--- src/rtl/sd_decimator.sv ---
// Second-order CIC decoder for a 1-bit sigma-delta stream: two integrators,
// decimate by 2^K, two first-difference combs, with a two-frame warm-up gate.
module sd_decimator #(
    parameter int K = 5,
    parameter int W = 2*K+1
) (
    input  logic         clk,
    input  logic         rst_n,
    input  logic         bit_in,
    input  logic         bit_valid,
    input  logic         clear,
    output logic [W-1:0] dout,
    output logic         dout_valid,
    output logic         settled
);

    typedef enum logic [1:0] {WARM0, WARM1, RUN} state_t;

    state_t       r_state;
    logic [W-1:0] r_i1;
    logic [W-1:0] r_i2;
    logic [W-1:0] r_i2_d;
    logic [W-1:0] r_c1_d;
    logic [W-1:0] r_dout;
    logic [K-1:0] r_cnt;
    logic         r_dout_valid;
    logic         r_settled;

    logic [W-1:0] w_i1_next;
    logic [W-1:0] w_i2_next;
    logic [W-1:0] w_c1;
    logic [W-1:0] w_c2;

    // All sums wrap modulo 2^W; the combs cancel the wrap exactly.
    assign w_i1_next = r_i1 + {{(W-1){1'b0}}, bit_in};
    assign w_i2_next = r_i2 + w_i1_next;
    assign w_c1      = w_i2_next - r_i2_d;
    assign w_c2      = w_c1 - r_c1_d;

    always_ff @(posedge clk or negedge rst_n) begin
        if (!rst_n) begin
            r_state      <= WARM0;
            r_i1         <= '0;
            r_i2         <= '0;
            r_i2_d       <= '0;
            r_c1_d       <= '0;
            r_dout       <= '0;
            r_cnt        <= '0;
            r_dout_valid <= 1'b0;
            r_settled    <= 1'b0;
        end else if (clear) begin
            r_state      <= WARM0;
            r_i1         <= '0;
            r_i2         <= '0;
            r_i2_d       <= '0;
            r_c1_d       <= '0;
            r_dout       <= '0;
            r_cnt        <= '0;
            r_dout_valid <= 1'b0;
            r_settled    <= 1'b0;
        end else begin
            r_dout_valid <= 1'b0;
            if (bit_valid) begin
                r_i1  <= w_i1_next;
                r_i2  <= w_i2_next;
                r_cnt <= r_cnt + 1'b1;
                // Last bit of the frame: run the combs on the updated i2.
                if (&r_cnt) begin
                    r_i2_d <= w_i2_next;
                    r_c1_d <= w_c1;
                    r_dout <= w_c2;
                    case (r_state)
                        WARM0: begin
                            r_state   <= WARM1;
                            r_settled <= 1'b0;
                        end
                        WARM1: begin
                            r_state   <= RUN;
                            r_settled <= 1'b1;
                        end
                        RUN: begin
                            r_dout_valid <= 1'b1;
                            r_settled    <= 1'b1;
                        end
                        default: begin
                            r_state   <= WARM0;
                            r_settled <= 1'b0;
                        end
                    endcase
                end
            end
        end
    end

    assign dout       = r_dout;
    assign dout_valid = r_dout_valid;
    assign settled    = r_settled;

endmodule

--- config.mk ---
export PLATFORM = asap7
export DESIGN_NAME = sd_decimator
export DESIGN_NICKNAME = d
export VERILOG_FILES = /design/src/rtl/sd_decimator.sv
export SDC_FILE = /design/constraint.sdc
export NUM_CORES = 1
export LEC_CHECK = 0
export ABC_AREA = 1
export BUFFER_PORTS_ARGS = -buffer_cell BUFx2_ASAP7_75t_R
export CORE_UTILIZATION = 45
export CORNER = BC
export CTS_BUF_LIST = BUFx16f_ASAP7_75t_R
export CTS_CLUSTER_DIAMETER = 50
export DETAILED_ROUTE_END_ITERATION = 12
export PLACE_DENSITY = 0.68
export RECOVER_POWER = 25
export SLEW_MARGIN = 20
export SYNTH_ARGS = -nofsm -noshare
export SYNTH_HDL_FRONTEND = slang
export SYNTH_SLANG_ARGS = --single-unit
--- constraint.sdc ---
# times in ps, capacitances in fF
create_clock -name clk -period 741 [get_ports clk]
set_clock_uncertainty 20 [all_clocks]
set_input_delay 148.2 -clock clk [delete_from_list [all_inputs] [get_ports clk]]
set_output_delay 148.2 -clock clk [all_outputs]
set_load 2 [all_outputs]
--- asap7_excerpts/config.mk ---
# Excerpt of asap7/config.mk
# The design's config.mk overrides what is set with ?=.
export DONT_USE_CELLS          = *x1p*_ASAP7* *xp*_ASAP7*
export DONT_USE_CELLS          += SDF* ICG*
export PLACE_DENSITY ?= 0.60
export MIN_ROUTING_LAYER       ?= M2
export MIN_CLK_ROUTING_LAYER   ?= M4
export MAX_ROUTING_LAYER       ?= M7
--- asap7_excerpts/tech.lef ---
# Excerpt of asap7/lef/asap7_tech_1x_201209.lef
LAYER M2
  TYPE ROUTING ;
  DIRECTION HORIZONTAL ;
  WIDTH 0.018 ;
  PITCH 0.045 0.036 ;
END M2
LAYER M3
  TYPE ROUTING ;
  DIRECTION VERTICAL ;
  PITCH 0.036 ;
  WIDTH 0.018 ;
END M3
LAYER M4
  TYPE ROUTING ;
  DIRECTION HORIZONTAL ;
  PITCH 0.048 ;
  WIDTH 0.024 ;
END M4
LAYER M5
  TYPE ROUTING ;
  DIRECTION VERTICAL ;
  PITCH 0.048 ;
  WIDTH 0.024 ;
END M5
LAYER M6
  TYPE ROUTING ;
  DIRECTION HORIZONTAL ;
  PITCH 0.064 ;
  WIDTH 0.032 ;
END M6
LAYER M7
  TYPE ROUTING ;
  DIRECTION VERTICAL ;
  PITCH 0.064 ;
  WIDTH 0.032 ;
  TYPE ROUTING ;
  DIRECTION VERTICAL ;
END M7
# Excerpt of asap7/lef/asap7sc7p5t_28_R_1x_220121a.lef
SITE asap7sc7p5t
  CLASS CORE ;
  SIZE 0.054 BY 0.270 ;
END asap7sc7p5t
--- asap7_excerpts/setRC.tcl ---
# Excerpt of asap7/setRC.tcl
# Resistance in kohm and capacitance in fF, per um of wire. Final timing uses extracted values instead.
set_layer_rc -layer M2 -resistance 4.62311E-02 -capacitance 1.84542E-01
set_layer_rc -layer M3 -resistance 3.63251E-02 -capacitance 1.53955E-01
set_layer_rc -layer M4 -resistance 2.03083E-02 -capacitance 1.89434E-01
set_layer_rc -layer M5 -resistance 1.93005E-02 -capacitance 1.71593E-01
set_layer_rc -layer M6 -resistance 1.18619E-02 -capacitance 1.76146E-01
set_layer_rc -layer M7 -resistance 1.25311E-02 -capacitance 1.47030E-01
set_wire_rc -signal -resistance 3.23151E-02 -capacitance 1.73323E-01
set_wire_rc -clock -resistance 5.13971E-02 -capacitance 1.44549E-01
--- asap7_excerpts/cells.lib ---
/* An excerpt, not the whole library; the values are those that the flow read. It holds, for a
   selection of cell families, the type with the most total area after synthesis (run 1). It also
   covers part of the worst setup path after synthesis (run 1). Some of that path's arcs have their
   delay table, with only the index points near the path's slews and loads. Where several tables fit
   an arc's edges, the slowest sets its delay; tables that set no delay on this path are left out.
   The other tables are samples, cut to their first index points. Units and nominal conditions, the
   same in each file, are given once. Everything else is left out. */
/* asap7/lib/NLDM/asap7sc7p5t_AO_RVT_FF_nldm_211120.lib.gz */
library (asap7sc7p5t_AO_RVT_FF_nldm_211120) {
  delay_model : table_lookup;
  capacitive_load_unit (1,ff);
  leakage_power_unit : "1pW";
  time_unit : "1ps";
  voltage_unit : "1V";
  input_threshold_pct_fall : 50;
  input_threshold_pct_rise : 50;
  nom_temperature : 0;
  nom_voltage : 0.77;
  output_threshold_pct_fall : 50;
  output_threshold_pct_rise : 50;
  slew_lower_threshold_pct_fall : 10;
  slew_lower_threshold_pct_rise : 10;
  slew_upper_threshold_pct_fall : 90;
  slew_upper_threshold_pct_rise : 90;
  operating_conditions (PVT_0P77V_0C) {
    process : 1;
    temperature : 0;
    voltage : 0.77;
  }
  cell (AOI21x1_ASAP7_75t_R) {
    area : 0.11664;
    leakage_power () {
      value : 80.7926;
    }
    pin (Y) {
      direction : output;
      function : "(!A1 * !B) + (!A2 * !B)";
    }
    pin (A1) {
      direction : input;
      capacitance : 1.23979;
    }
    pin (A2) {
      direction : input;
      capacitance : 1.08977;
    }
    pin (B) {
      direction : input;
      capacitance : 1.24162;
    }
  }
}
/* asap7/lib/NLDM/asap7sc7p5t_OA_RVT_FF_nldm_211120.lib.gz */
library (asap7sc7p5t_OA_RVT_FF_nldm_211120) {
  cell (OAI21x1_ASAP7_75t_R) {
    area : 0.11664;
    leakage_power () {
      value : 91.5746;
    }
    pin (Y) {
      direction : output;
      function : "(!A1 * !A2) + (!B)";
    }
    pin (A1) {
      direction : input;
      capacitance : 1.23921;
    }
    pin (A2) {
      direction : input;
      capacitance : 1.07892;
    }
    pin (B) {
      direction : input;
      capacitance : 1.37889;
    }
  }
}
/* asap7/lib/NLDM/asap7sc7p5t_SIMPLE_RVT_FF_nldm_211120.lib.gz */
library (asap7sc7p5t_SIMPLE_RVT_FF_nldm_250407) {
  lu_table_template (delay_template_7x7) {
    variable_1 : input_net_transition;
    variable_2 : total_output_net_capacitance;
  }
  cell (AND2x2_ASAP7_75t_R) {
    area : 0.08748;
    pin (Y) {
      direction : output;
      function : "(A * B)";
      timing () {
        related_pin : "A";
        timing_sense : positive_unate;
        timing_type : combinational;
        cell_fall (delay_template_7x7) {
          index_1 ("10, 20, 40");
          index_2 ("1.44, 2.88, 5.76");
          values ( \
            "16.4898, 18.7461, 22.5859", \
            "19.8157, 22.0731, 25.917", \
            "25.0816, 27.4386, 31.3662" \
          );
        }
      }
    }
    pin (A) {
      direction : input;
      capacitance : 0.565527;
    }
    pin (B) {
      direction : input;
      capacitance : 0.577011;
    }
  }
  cell (FAx1_ASAP7_75t_R) {
    area : 0.20412;
    pin (CON) {
      direction : output;
      function : "(!A * !B) + (!A * !CI) + (!B * !CI)";
      timing () {
        related_pin : "B";
        timing_sense : negative_unate;
        timing_type : combinational;
        when : "(!A * CI)";
        cell_rise (delay_template_7x7) {
          index_1 ("10, 20, 40, 80");
          index_2 ("0.72, 1.44, 2.88");
          values ( \
            "16.3148, 20.2073, 27.7432", \
            "19.2649, 23.1567, 30.7468", \
            "24.4961, 29.095, 36.9912", \
            "31.6941, 37.6216, 47.7828" \
          );
        }
      }
    }
    pin (SN) {
      direction : output;
      function : "(A * B * !CI) + (A * !B * CI) + (!A * B * CI) + (!A * !B * !CI)";
    }
    pin (A) {
      direction : input;
      capacitance : 2.04328;
    }
    pin (B) {
      direction : input;
      capacitance : 2.24198;
    }
    pin (CI) {
      direction : input;
      capacitance : 1.65129;
    }
  }
  cell (NAND2x1_ASAP7_75t_R) {
    area : 0.08748;
    cell_leakage_power : 73.0228;
    leakage_power () {
      value : 73.0228;
    }
    pin (Y) {
      direction : output;
      function : "(!A) + (!B)";
    }
    pin (A) {
      direction : input;
      capacitance : 1.07898;
    }
    pin (B) {
      direction : input;
      capacitance : 1.08055;
    }
  }
  cell (NAND2x2_ASAP7_75t_R) {
    area : 0.1458;
    pin (Y) {
      direction : output;
      function : "(!A) + (!B)";
      timing () {
        related_pin : "A";
        timing_sense : negative_unate;
        timing_type : combinational;
        cell_rise (delay_template_7x7) {
          index_1 ("5, 10");
          index_2 ("2.88, 5.76");
          values ( \
            "9.71987, 13.6363", \
            "11.3785, 15.3199" \
          );
        }
      }
    }
    pin (A) {
      direction : input;
      capacitance : 2.09909;
    }
    pin (B) {
      direction : input;
      capacitance : 2.22176;
    }
  }
  cell (NOR2x1_ASAP7_75t_R) {
    area : 0.08748;
    cell_leakage_power : 45.8729;
    leakage_power () {
      value : 45.8729;
    }
    pin (Y) {
      direction : output;
      function : "(!A * !B)";
    }
    pin (A) {
      direction : input;
      capacitance : 1.08944;
    }
    pin (B) {
      direction : input;
      capacitance : 1.10419;
    }
  }
  cell (NOR2x2_ASAP7_75t_R) {
    area : 0.1458;
    pin (Y) {
      direction : output;
      function : "(!A * !B)";
      timing () {
        related_pin : "A";
        timing_sense : negative_unate;
        timing_type : combinational;
        cell_rise (delay_template_7x7) {
          index_1 ("20, 40");
          index_2 ("1.44, 2.88");
          values ( \
            "9.58337, 11.9701", \
            "11.6661, 14.6001" \
          );
        }
      }
    }
    pin (A) {
      direction : input;
      capacitance : 2.10831;
    }
    pin (B) {
      direction : input;
      capacitance : 2.22658;
    }
  }
}
/* asap7/lib/NLDM/asap7sc7p5t_SEQ_RVT_FF_nldm_220123.lib */
library (asap7sc7p5t_SEQ_RVT_FF_nldm_220123) {
  power_lut_template (passive_power_template_7x1) {
    variable_1 : input_transition_time;
  }
  cell (DFFASRHQNx1_ASAP7_75t_R) {
    area : 0.37908;
    leakage_power () {
      value : 190.671;
    }
    pin (QN) {
      direction : output;
      function : "IQN";
    }
    pin (CLK) {
      direction : input;
      capacitance : 0.503152;
      internal_power () {
        when : "(!D * !RESETN * !SETN * !QN)";
        rise_power (passive_power_template_7x1) {
          index_1 ("5, 10");
          values ( \
            "0.3345, 0.32966" \
          );
        }
      }
    }
    pin (D) {
      direction : input;
      capacitance : 0.623429;
    }
    pin (RESETN) {
      direction : input;
      capacitance : 0.802909;
    }
    pin (SETN) {
      direction : input;
      capacitance : 1.16446;
    }
    ff (IQN,IQNN) {
      clear : "!SETN";
      clocked_on : "CLK";
      next_state : "!D";
      preset : "!RESETN";
    }
  }
}
Word-level counts from Yosys, hierarchy flattened
Index checks and enable logic that the tools add are counted.
- word-level logic and storage cells: 51
- register bits after elaboration: 64
- reduce and logical (&&, ||, !) cells: 7
- $add $sub $neg: 5
- equality and inequality tests: 3
- multiplexer cells: 27
- operators with widths (cell ; count):
    $mux W11 ; 13
    $sub A11 B11 Y11 ; 2
    $add A11 B1 Y11 ; 1
    $add A11 B11 Y11 ; 1
    $mux W5 ; 2
    $mux W1 ; 8
    $mux W2 ; 3
    $pmux W2 S3 ; 1
    $add A5 B1 Y5 const B ; 1
    $reduce_and A5 Y1 ; 1
    $reduce_bool A2 Y1 ; 2
    $reduce_and A3 Y1 ; 1
    $eq A2 B1 Y1 const B ; 1
    $eq A2 B2 Y1 const B ; 1
    $logic_not A2 Y1 ; 1
    $ne A2 B2 Y1 const B ; 1
    $reduce_and A2 Y1 ; 1
    $reduce_or A2 Y1 ; 1

Longest topological paths before layout
Gate-level depths: netlist (run 1).
- depth in word-level cells: 7
- depth in mapped cells: 23
- mapped depth without buffers: 23

Worst setup path after synthesis (run 1)
No wires, ideal clock.
- kind: input to register
- start: input bit_in
- end: register r_dout[9], in the netlist dout[9]
- path slack: 139.4 ps
- stages: 18
- data arrival time: 566.0 ps
- library setup time: 15.6 ps
- path buffers: 0
- cells stage by stage: NAND2x2 -> XOR2x2 -> FAx1 -> INVx1 -> FAx1 -> FAx1 -> INVx1 -> FAx1 -> FAx1 -> INVx1 -> FAx1 -> INVx1 -> OAI21x1 -> AOI21x1 -> NOR2x2 -> OAI21x1 -> AND2x2 -> OAI22x1
- longest elaborated chain between the ends: 7
- ends and longest elaborated chain (item ; line ; RTL):
    from (decl) ; 9 ; input logic bit_in,
    $add A11 B1 Y11 ; 35 ; assign w_i1_next = r_i1 + {{(W-1){1'b0}}, bit_in};
    $add A11 B11 Y11 ; 36 ; assign w_i2_next = r_i2 + w_i1_next;
    $sub A11 B11 Y11 ; 37 ; assign w_c1 = w_i2_next - r_i2_d;
    $sub A11 B11 Y11 ; 38 ; assign w_c2 = w_c1 - r_c1_d;
    $mux W11 ; 68 ; if (&r_cnt) begin
    $mux W11 ; 63 ; if (bit_valid) begin
    $mux W11 ; 51 ; end else if (clear) begin
    to (signal assigned) ; 71 ; r_dout <= w_c2;
    to (decl) ; 24 ; logic [W-1:0] r_dout;
Every way passes these cells. The select of a mux whose other input is x is not followed.
A chain may end at the register's enable or synchronous reset.

Final worst setup path (run 1)
Same ends and word-level chain as after synthesis.

Use of the excerpt's cells after synthesis (run 1)
- instances and area (library cell ; count ; area of all instances (um2)):
    DFFASRHQNx1 ; 64 ; 24.261
    OAI21x1 ; 49 ; 5.715
    AOI21x1 ; 46 ; 5.365
    NAND2x1 ; 60 ; 5.249
    NOR2x1 ; 60 ; 5.249
    FAx1 ; 9 ; 1.837
    NOR2x2 ; 12 ; 1.750
    NAND2x2 ; 11 ; 1.604
    AND2x2 ; 15 ; 1.312
    other types (27) ; 262 ; 24.626
    all cells ; 588 ; 76.968

Slew, load and delay along the worst setup path after synthesis (run 1)
No wires, ideal clock.
- kind: input to register
- arrival at the input port: 148.2 ps
- arcs (library cell ; pins ; edges ; slew at the input (ps) ; fanout ; load (fF) ; arc delay (ps)):
    NAND2x2 ; A->Y ; fall->rise ; 0.0 ; 4 ; 5.27 ; 11.3
    XOR2x2 ; A->Y ; rise->fall ; 20.4 ; 2 ; 3.44 ; 27.0
    FAx1 ; B->CON ; fall->rise ; 13.5 ; 3 ; 2.82 ; 28.5
    INVx1 ; A->Y ; rise->fall ; 48.4 ; 1 ; 1.65 ; 14.6
    FAx1 ; CI->CON ; fall->rise ; 18.4 ; 4 ; 4.48 ; 37.4
    FAx1 ; CON->SN ; rise->fall ; 66.7 ; 2 ; 2.82 ; 28.5
    FAx1 ; B->CON ; fall->rise ; 47.3 ; 2 ; 1.74 ; 32.4
    INVx1 ; A->Y ; rise->fall ; 42.0 ; 2 ; 2.75 ; 18.5
    FAx1 ; CI->SN ; fall->fall ; 22.9 ; 2 ; 3.58 ; 67.5
    FAx1 ; B->CON ; fall->rise ; 57.3 ; 2 ; 1.26 ; 31.5
    INVx1 ; A->Y ; rise->fall ; 40.0 ; 2 ; 2.73 ; 18.1
    FAx1 ; CI->CON ; fall->rise ; 22.4 ; 1 ; 0.68 ; 18.4
    INVx1 ; A->Y ; rise->fall ; 27.5 ; 2 ; 2.30 ; 14.1
    OAI21x1 ; A1->Y ; fall->rise ; 17.4 ; 1 ; 1.09 ; 12.1
    AOI21x1 ; A2->Y ; rise->fall ; 14.8 ; 2 ; 3.15 ; 12.9
    NOR2x2 ; A->Y ; fall->rise ; 20.3 ; 2 ; 2.18 ; 10.8
    OAI21x1 ; A2->Y ; rise->fall ; 12.0 ; 2 ; 1.63 ; 9.3
    AND2x2 ; A->Y ; fall->fall ; 12.9 ; 1 ; 1.33 ; 17.3
    OAI22x1 ; A2->Y ; fall->rise ; 7.1 ; 1 ; 0.62 ; 7.7
- data arrival time: 566.1 ps
- required time: 705.4 ps
- path slack: 139.4 ps

==> flow_summary.json, run 1 <==
{
  "status": "completed",
  "syn_avg_cell_area_um2": 0.131,
  "min_period_ps": 625,
  "hold_path.class": "flop to flop",
  "grt-ovfl-total": 0,
  "crit_path_end_kind": "flop",
  "crit_type": "primary input to flop",
  "p_leak_nw": 48.5,
  "cts_made_buffers": 9,
  "die_x_um": 15.1,
  "ys_seq_area_share_pct": 31.5,
  "portBuffers": 17,
  "drt_iter0_drc": 97,
  "grt_max_degree": 65,
  "n_antenna_cell": 0,
  "grt_use_total_pct": 7.48,
  "fin_ws_ps": 116,
  "power_frac_comb_pct": 14.6,
  "tns_ps": 0,
  "crit_fanout": 4,
  "path_cells": "BUFx2 -> NAND2x2 -> XOR2x2 -> FAx1 -> INVx1 -> FAx1 -> FAx1 -> INVx1 -> FAx1 -> FAx1 -> INVx1 -> FAx1 -> INVx1 -> OAI21x1 -> AOI21x1 -> NOR2x2 -> OAI21x1 -> AND2x2 -> OAI22x1",
  "clkTransAtPathRegs_ps": 8,
  "cp.arrival_ps": 623,
  "p_per_area_mw_per_mm2": 3540,
  "core-area_um2": 169,
  "required_ps": 739,
  "synth_cell_types": 36,
  "seq_power_share_pct": 25.3,
  "drc": 0,
  "tritoncts": "built",
  "worstSkewPairLatency_ps": 38,
  "maxSlewHeadroom_pct": 32.2,
  "slowest_stage": "FAx1",
  "syn_inst": 588,
  "postCtsSetupBuffers": 0,
  "dr.pass1.iters": 2,
  "grt_first_pass_wirelength_um": 2210,
  "path_common_cell": "FAx1",
  "fin_util_pct": 51.2,
  "area_growth_pct": 12.2,
  "worst_pin_slew_ps": 217,
  "synth_area_um2": 77.0,
  "fp-row-count": 48,
  "grt_pass1_vias": 4763,
  "swShare_pct": 32.9,
  "drv_slew": 0,
  "ys_warn_count": 1,
  "min_period_over_period_pct": 84.4,
  "io_pins": 18,
  "dieArea_um2": 227,
  "initial_utilization_pct": 45.6,
  "pre_cts_slack_ps": 77.7,
  "synth-seq-cells": 64,
  "ctsResizeCount": 0,
  "wl_per_cell_um": 1.68,
  "p_sw_w": 0.000101,
  "ir_drop_mv": 1.22,
  "setup_viol": 0,
  "vias": 5017,
  "antenna_left": 0,
  "critPathMaxStageDelay_ps": 71,
  "max_cap_violations": 0,
  "drive_gt1_share_pct": 19.2,
  "htreeDepth": 3,
  "cp-start-kind": "primary input",
  "clock_path_buffers": 2,
  "finalWirelength_um": 1290,
  "max_freq_ghz": 1.60,
  "holdBufCountCts": 0,
  "clockPowerShare_pct": 60.1,
  "rsz0062_at_grt": "no",
  "nNetsFinal": 681,
  "cts_sinks": 64,
  "vias_per_cell": 6.53,
  "fin_hold_ws_ps": 19.7,
  "gp_congestion": 0.581,
  "cts_root_buffer": "BUFx16f",
  "hold_viol": 0,
  "die_h_um": 15.1,
  "p_int_w": 0.000205,
  "dp_hpwl_um": 1020
}
routing by layer:
metal / global-route usage (%) / wire, µm
M3: 15.5 / 675
M7: 0 / 0
M5: 2.64 / 34
M2: 16.8 / 511
M4: 1.43 / 70
M6: 0 / 0
cell type report:
cell class | instances | area [µm²]
fillers | 862 | 82.3
inverters | 111 | 5.13
clock inverters | 7 | 0.583
tie cells | 64 | 2.80
well taps | 96 | 2.80
clock buffers | 9 | 2.89
multi-input cells | 400 | 46.7
repair buffers | 17 | 1.24
flip-flops and latches | 64 | 24.3
cell families after synthesis:
| group | after synthesis | synth area share, % |
|---|---|---|
| AOI/OAI and AO/OA | 164 | 24.2 |
| xor gates and xnor gates | 28 | 5.85 |
| adders and majority gates | 11 | 2.73 |
| buffers and inverters | 123 | 7.80 |
| DFF | 64 | 31.5 |
| other | 1 | 0.0568 |
| and+or+nand+nor | 197 | 27.9 |
power by group through the flow:
stage	combinational [W]	clock, W	sequential (W)
after floorplan	0.0000382	0	0.0000785
after global placement	0.0000441	0	0.0000786
after detailed placement	0.0000447	0	0.0000787
after CTS	0.0000447	0.000186	0.0000774
after global routing	0.0000472	0.000191	0.0000773
final	0.0000447	0.000184	0.0000774
stage by stage:
| step | power (W) | cells | instance area (µm²) |
|---|---|---|---|
| CTS | 0.000308 | 768 | 86.4 |
| global placement | 0.000123 | 752 | 82.9 |
| global route | 0.000315 | 768 | 86.4 |
| floorplan | 0.000117 | 651 | 79.7 |
| finish | 0.000306 | 768 | 86.4 |
| detailed placement | 0.000123 | 752 | 82.9 |
cells in the mapped netlist:
library cell  count  area, µm²
AND2x2           15       1.31
OA21x2            5      0.510
XNOR2x2           3      0.481
OAI22x1           5      0.729
OA211x2           1      0.117
INVx4             1     0.0875
AND4x1            3      0.306
TIEHIx1           1     0.0437
BUFx2            12      0.875
NAND3x2           5       1.46
OA22x2            1      0.146
OR4x1             2      0.204
NAND2x2          11       1.60
NOR2x2           12       1.75
NOR2x1           60       5.25
NAND3x1          17       2.73
NAND2x1          60       5.25
FAx1              9       1.84
OAI21x1          49       5.72
MAJx2             2      0.262
XOR2x1            1      0.175
XOR2x2           24       3.85
AO21x1           28       2.45
AND3x4            1      0.204
OR2x2             1     0.0875
AND3x1            5      0.437
INVx3             3      0.219
INVx2            10      0.583
NOR3x1            3      0.481
NOR3x2            1      0.292
DFFASRHQNx1      64       24.3
AO22x1           13       1.71
AOI21x1          46       5.37
OR3x1             1     0.0875
AO32x1           16       1.87
INVx1            97       4.24
critical path: cells and delay by family:
family / cells / cell delay [ps]
AOI/OAI and AO/OA: 4 / 44
xor gates and xnor gates: 1 / 28
adders and majority gates: 6 / 268
buffers and inverters: 5 / 85
and+or+nand+nor: 3 / 46
cells in the final DEF, fill, tap and decap left out, types with 12 or more instances in the layout:
master / count
AND2x2: 15
AO21x1: 28
AO22x1: 13
AO32x1: 16
AOI21x1: 46
BUFx2: 17
DFFASRHQNx1: 64
INVx1: 97
INVx2: 12
NAND2x1: 60
NAND3x1: 17
NOR2x1: 60
NOR2x2: 12
OAI21x1: 49
TIEHIx1: 64
XOR2x2: 24
sequential cells by signal, summed over array words and instances, names as in the netlist:
name and cells:
dout_valid 1, r_i2 11, r_cnt 5, dout 11, r_i2_d 11, settled 1
r_c1_d 11, r_i1 11, r_state 2
path summary, 6_finish.rpt:
| path | startpoint | end | slack, ps | cells past startpoint |
|---|---|---|---|---|
| max | bit_in | dout[9]$_DFFE_PN0P_ | 116 | 19 |
| min | r_c1_d[3]$_DFFE_PN0P_ | r_c1_d[3]$_DFFE_PN0P_ | 20 | 1 |
| max reg2reg | r_i1[0]$_DFFE_PN0P_ | dout[9]$_DFFE_PN0P_ | 180 | 19 |
| min reg2reg | r_c1_d[3]$_DFFE_PN0P_ | r_c1_d[3]$_DFFE_PN0P_ | 20 | 1 |
| max in group asynchronous | rst_n | r_i2[10]$_DFFE_PN0P_ | 522 | 1 |
| min in group asynchronous | rst_n | settled$_DFFE_PN0P_ | 135 | 1 |
No activity file was read; power rests on OpenSTA's default activity.
==> inputs of run 2 (changes only) <==
--- a/config.mk
+++ b/config.mk
@@ -12,7 +12,7 @@
 export CTS_BUF_LIST = BUFx16f_ASAP7_75t_R
 export CTS_CLUSTER_DIAMETER = 50
 export DETAILED_ROUTE_END_ITERATION = 12
-export PLACE_DENSITY = 0.68
+export PLACE_DENSITY = 0.7
 export RECOVER_POWER = 25
 export SLEW_MARGIN = 20
 export SYNTH_ARGS = -nofsm -noshare
==> constraint.sdc (replaced) <==
# times in ps, capacitances in fF
create_clock -name clk -period 520 [get_ports clk]
set_clock_uncertainty 20 [all_clocks]
set_input_delay 104 -clock clk [delete_from_list [all_inputs] [get_ports clk]]
set_output_delay 104 -clock clk [all_outputs]
set_load 2 [all_outputs]
==> flow_summary.json, run 2 (synthesis results as in run 1) <==
{
  "status": "completed",
  "p_leak_nw": 53.1,
  "antenna_left": 0,
  "ir_drop_mv": 1.92,
  "vias": 5202,
  "total_power_w": 0.000446,
  "place_area_um2": 85.8,
  "drive_gt1_share_pct": 23.4,
  "r2r-start": "r_i1[0]$_DFFE_PN0P_",
  "crit_fanout": 3,
  "use_m4_pct": 1.74,
  "regToRegSetupSlack_ps": 55,
  "tritoncts": "built",
  "drc": 0,
  "crit_path_end_kind": "flop",
  "holdBufCountCts": 0,
  "final_cells": 805,
  "clock_path_buffers": 2,
  "min_path_cells": 1,
  "crit_type": "primary input to flop",
  "setup_viol": 0,
  "finalWirelength_um": 1340,
  "ctsResizeCount": 0,
  "portBuffers": 17,
  "fin_util_pct": 53.1,
  "fp-row-count": 48,
  "dp_hpwl_um": 1060,
  "grt-busiest-layer": "M2",
  "wl_per_cell_um": 1.67,
  "worst_r2r_endpoint": "dout[9]$_DFFE_PN0P_",
  "dp_cells": 785,
  "grt_use_m2_pct": 17.0,
  "die_h_um": 15.1,
  "worstRegToRegCells": 22,
  "maxSlewHeadroom_pct": 30.9,
  "grt_use_total_pct": 7.68,
  "vias_per_cell": 6.46,
  "grt_max_degree": 65,
  "gp_congestion": 0.564,
  "hold_viol": 0,
  "dr.pass1.iters": 4,
  "grt_pass1_vias": 5043,
  "rsz0062_at_grt": "no",
  "n_antenna_cell": 0,
  "worstSkewPairLatency_ps": 38,
  "nNetsFinal": 718,
  "cp-start-kind": "primary input",
  "initial_utilization_pct": 45.6,
  "io_pins": 18,
  "fin_area_um2": 89.6,
  "cts_made_buffers": 9,
  "cts_root_buffer": "BUFx16f",
  "dieArea_um2": 227,
  "drv_slew": 0,
  "worst_pin_slew_ps": 221,
  "clkTransAtPathRegs_ps": 10,
  "min_to": "r_c1_d[2]$_DFFE_PN0P_",
  "final_common_cell": "INVx1",
  "max_freq_ghz": 2.04,
  "gr-usage-m3_pct": 16.7,
  "core-area_um2": 169,
  "min_period_ps": 491,
  "fin_ws_ps": 29.3,
  "pre_cts_slack_ps": -32.2,
  "htreeDepth": 3,
  "drt_iter0_drc": 153,
  "die_x_um": 15.1,
  "min_period_over_period_pct": 94.4,
  "p_per_area_mw_per_mm2": 4970,
  "cp.arrival_ps": 490,
  "grt-ovfl-total": 0,
  "hold_path.class": "flop to flop",
  "required_ps": 519,
  "layout_common_cells": "INVx1, DFFASRHQNx1, TIEHIx1, NAND2x1, NOR2x1",
  "grt_first_pass_wirelength_um": 2300,
  "cts_sinks": 64,
  "area_growth_pct": 16.5,
  "min_from": "r_c1_d[2]$_DFFE_PN0P_",
  "max_cap_violations": 0
}
## run 2: cell count changes in the layout (fill, tap and decap cells not counted)
cell    before  now
INVx3        4    6
INVx2       12   11
BUFx3        0   36
INVx5        3    2
BUFx6f       0    1
## run 2: through the flow
stage	hold WS [ps]	setup TNS (ps)
3_5_place_dp	19.7	-137
5_1_grt	20.8	0
6_report	19.6	0
2_1_floorplan	17.9	-66.9
4_1_cts	20.2	0
3_3_place_gp	19.4	-116
## run 2: what timing repair did
action | CTS | global route
setup endpoints to repair | 0 | 4
setup buffers | 0 | 4
endpoints found under the hold margin | 0 | 0
## run 2: worst max path at each step
stage	from	endpoint	slack [ps]
floorplan	bit_in	dout[9]$_DFFE_PN0P_	-25
global placement	bit_in	dout[9]$_DFFE_PN0P_	-28
detailed placement	bit_in	dout[9]$_DFFE_PN0P_	-32
CTS	bit_in	dout[9]$_DFFE_PN0P_	5
global route	bit_in	dout[7]$_DFFE_PN0P_	17
finish	bit_in	dout[9]$_DFFE_PN0P_	29
## run 2: layer usage
layer / up-vias / wire length, µm
M5: 0 / 22
M1: 2047 / -
M4: 24 / 75
M6: 0 / 0
M3: 187 / 725
M2: 2944 / 519
M7: - / 0
## run 2: area by class of cell
class | instances | area [µm²]
Sequential cell | 64 | 24.3
Tie cell | 64 | 2.80
Timing Repair Buffer | 54 | 4.53
Clock buffer | 9 | 2.89
Tap cell | 96 | 2.80
Fill cell | 867 | 79.0
Clock inverter | 7 | 0.569
Multi-Input combinational cell | 400 | 46.7
Inverter | 111 | 5.13
## run 2: where the power goes
group          internal, W   total, W  switching (W)
logic            0.0000292  0.0000753      0.0000461
clock network     0.000164   0.000261      0.0000964
registers         0.000108   0.000110     0.00000235
total             0.000301   0.000446       0.000145
## run 2: critical path, stage by stage
cell     delay, ps
BUFx2           16
XNOR2x2         30
NAND2x1         13
FAx1            34
BUFx3           18
INVx1           10
FAx1            41
INVx1           18
FAx1            20
INVx1           13
FAx1            17
INVx1           12
FAx1            20
INVx1           17
FAx1            19
INVx1           13
OAI21x1         12
AOI21x1         12
NOR2x2          11
OAI21x1         10
AND2x2          18
OAI22x1          8
==> inputs of run 3 (changes only) <==
--- a/config.mk
+++ b/config.mk
@@ -7,12 +7,12 @@
 export LEC_CHECK = 0
 export ABC_AREA = 1
 export BUFFER_PORTS_ARGS = -buffer_cell BUFx2_ASAP7_75t_R
-export CORE_UTILIZATION = 45
+export CORE_UTILIZATION = 57
 export CORNER = BC
 export CTS_BUF_LIST = BUFx16f_ASAP7_75t_R
 export CTS_CLUSTER_DIAMETER = 50
 export DETAILED_ROUTE_END_ITERATION = 12
-export PLACE_DENSITY = 0.7
+export PLACE_DENSITY = 0.84
 export RECOVER_POWER = 25
 export SLEW_MARGIN = 20
 export SYNTH_ARGS = -nofsm -noshare
==> flow_summary.json, run 3 (synthesis results as in run 1) <==
{
  "status": "completed",
  "max_freq_ghz": 2.04,
  "grt-ovfl-total": 0,
  "rsz0062_at_grt": "no",
  "dieArea_um2": 186,
  "drive_gt1_share_pct": 23.4,
  "vias_per_cell": 6.62,
  "gp_congestion": 0.529,
  "grt_use_total_pct": 9.64,
  "worstRegToRegCells": 21,
  "critical_path.startpoint": "bit_in",
  "p_leak_nw": 53.0,
  "grt_first_pass_wirelength_um": 2280,
  "hold_path.class": "flop to flop",
  "required_ps": 519,
  "fin_hold_ws_ps": 19.5,
  "maxSlewHeadroom_pct": 28.7,
  "power_frac_comb_pct": 17.3,
  "r2r-start": "r_i1[0]$_DFFE_PN0P_",
  "cp.arrival_ps": 490,
  "layout_common_cells": "INVx1, DFFASRHQNx1, TIEHIx1, NAND2x1, NOR2x1",
  "fin_util_pct": 68.1,
  "die_x_um": 13.6,
  "nNetsFinal": 719,
  "min_period_ps": 491,
  "vias": 5248,
  "holdBufCountCts": 0,
  "drt_iter0_drc": 98,
  "portBuffers": 17,
  "cp-start-kind": "primary input",
  "seq_power_share_pct": 25.1,
  "setup_viol": 0,
  "swShare_pct": 31.8,
  "die_h_um": 13.6,
  "total_power_w": 0.000439,
  "dp_hpwl_um": 1060,
  "cts_sinks": 64,
  "grt_max_degree": 65,
  "dp_cells": 774,
  "hold_viol": 0,
  "p_sw_w": 0.000139,
  "place_area_um2": 85.6,
  "fin_area_um2": 89.2,
  "clkTransAtPathRegs_ps": 9,
  "drv_slew": 0,
  "initial_utilization_pct": 58.7,
  "ir_drop_mv": 3.10,
  "regToRegSetupSlack_ps": 50,
  "area_growth_pct": 15.9,
  "crit_path_end_kind": "flop",
  "finalWirelength_um": 1330,
  "final_common_cell": "INVx1",
  "dr.pass1.iters": 4,
  "cts_made_buffers": 9,
  "max_cap_violations": 0,
  "p_per_area_mw_per_mm2": 4920,
  "clockPowerShare_pct": 57.6,
  "clock_path_buffers": 2,
  "drc": 0,
  "worstSkewPairLatency_ps": 38,
  "worst_pin_slew_ps": 228,
  "min_from": "r_c1_d[2]$_DFFE_PN0P_",
  "grt_pass1_vias": 5067,
  "final_cells": 793,
  "crit_fanout": 3,
  "io_pins": 18,
  "min_path_cells": 1,
  "antenna_left": 0,
  "cts_root_buffer": "BUFx16f",
  "htreeDepth": 3,
  "crit_type": "primary input to flop",
  "worst_r2r_endpoint": "dout[9]$_DFFE_PN0P_",
  "wl_per_cell_um": 1.67,
  "min_period_over_period_pct": 94.4,
  "tritoncts": "built",
  "n_antenna_cell": 0,
  "p_int_w": 0.000299,
  "min_to": "r_c1_d[2]$_DFFE_PN0P_",
  "core-area_um2": 131,
  "fp-row-count": 42
}
-- run 3: changes by cell type in the layout (fill, tap and decap cells not counted), sizes merged --
cell  delta
INV      -1
BUF      +1
-- run 3: power by group through the flow --
stage / sequential (W) / combinational [W] / clock [W]
finish: 0.000110 / 0.0000759 / 0.000253
detailed placement: 0.000112 / 0.0000733 / 0
floorplan: 0.000112 / 0.0000544 / 0
global route: 0.000110 / 0.0000799 / 0.000260
CTS: 0.000110 / 0.0000736 / 0.000255
global placement: 0.000112 / 0.0000721 / 0
-- run 3: layer usage --
layer | up-vias | wire length [µm] | global-route usage (%)
M3 | 220 | 734 | 21.3
M2 | 2957 | 475 | 20.4
M6 | 0 | 0 | 0
M7 | - | 0 | 0
M5 | 0 | 27 | 2.77
M1 | 2048 | - | -
M4 | 23 | 91 | 2.21
-- run 3: critical path, stage by stage --
cell and delay (ps):
BUFx2 15, XNOR2x2 24, NAND2x1 10, FAx1 24, INVx1 15, FAx1 38, BUFx3 19, FAx1 19
INVx1 19, FAx1 39, BUFx3 20, FAx1 19, INVx1 17, FAx1 19, INVx1 13, OAI21x1 12
AOI21x1 12, NOR2x2 11, OAI21x1 10, AND2x2 18, OAI22x1 9
-- run 3: worst max-delay path by stage --
stage	endpoint	slack, ps	depth (start not counted)
floorplan	dout[9]$_DFFE_PN0P_	-25	18
global placement	dout[9]$_DFFE_PN0P_	-23	20
detailed placement	dout[9]$_DFFE_PN0P_	-37	20
CTS	dout[9]$_DFFE_PN0P_	0.1	20
global route	dout[9]$_DFFE_PN0P_	9	21
finish	dout[9]$_DFFE_PN0P_	29	21
-- run 3: what timing repair did --
item | 4_1_cts | 5_1_grt
endpoints found under the setup margin | 1 | 5
setup buffers | 0 | 4
gates cloned | 0 | 0
resized for setup | 0 | 0
pin swaps | 1 | 2
endpoints found under the hold margin | 0 | 0
-- run 3: stage by stage --
stage | worst slack [ps] | setup TNS, ps
6_report | 29.2 | 0
5_1_grt | 8.67 | 0
4_1_cts | 0.120 | 0
3_5_place_dp | -37.0 | -166
3_3_place_gp | -23.1 | -87.5
2_1_floorplan | -24.6 | -66.9
-- run 3: cell type report --
cell class                      instances  area [µm²]
Clock buffer                            9        2.89
Clock inverter                          6       0.437
Fill cell                             653        41.8
Inverter                              111        5.13
Multi-Input combinational cell        400        46.7
Sequential cell                        64        24.3
Tap cell                               84        2.45
Tie cell                               64        2.80
Timing Repair Buffer                   55        4.62
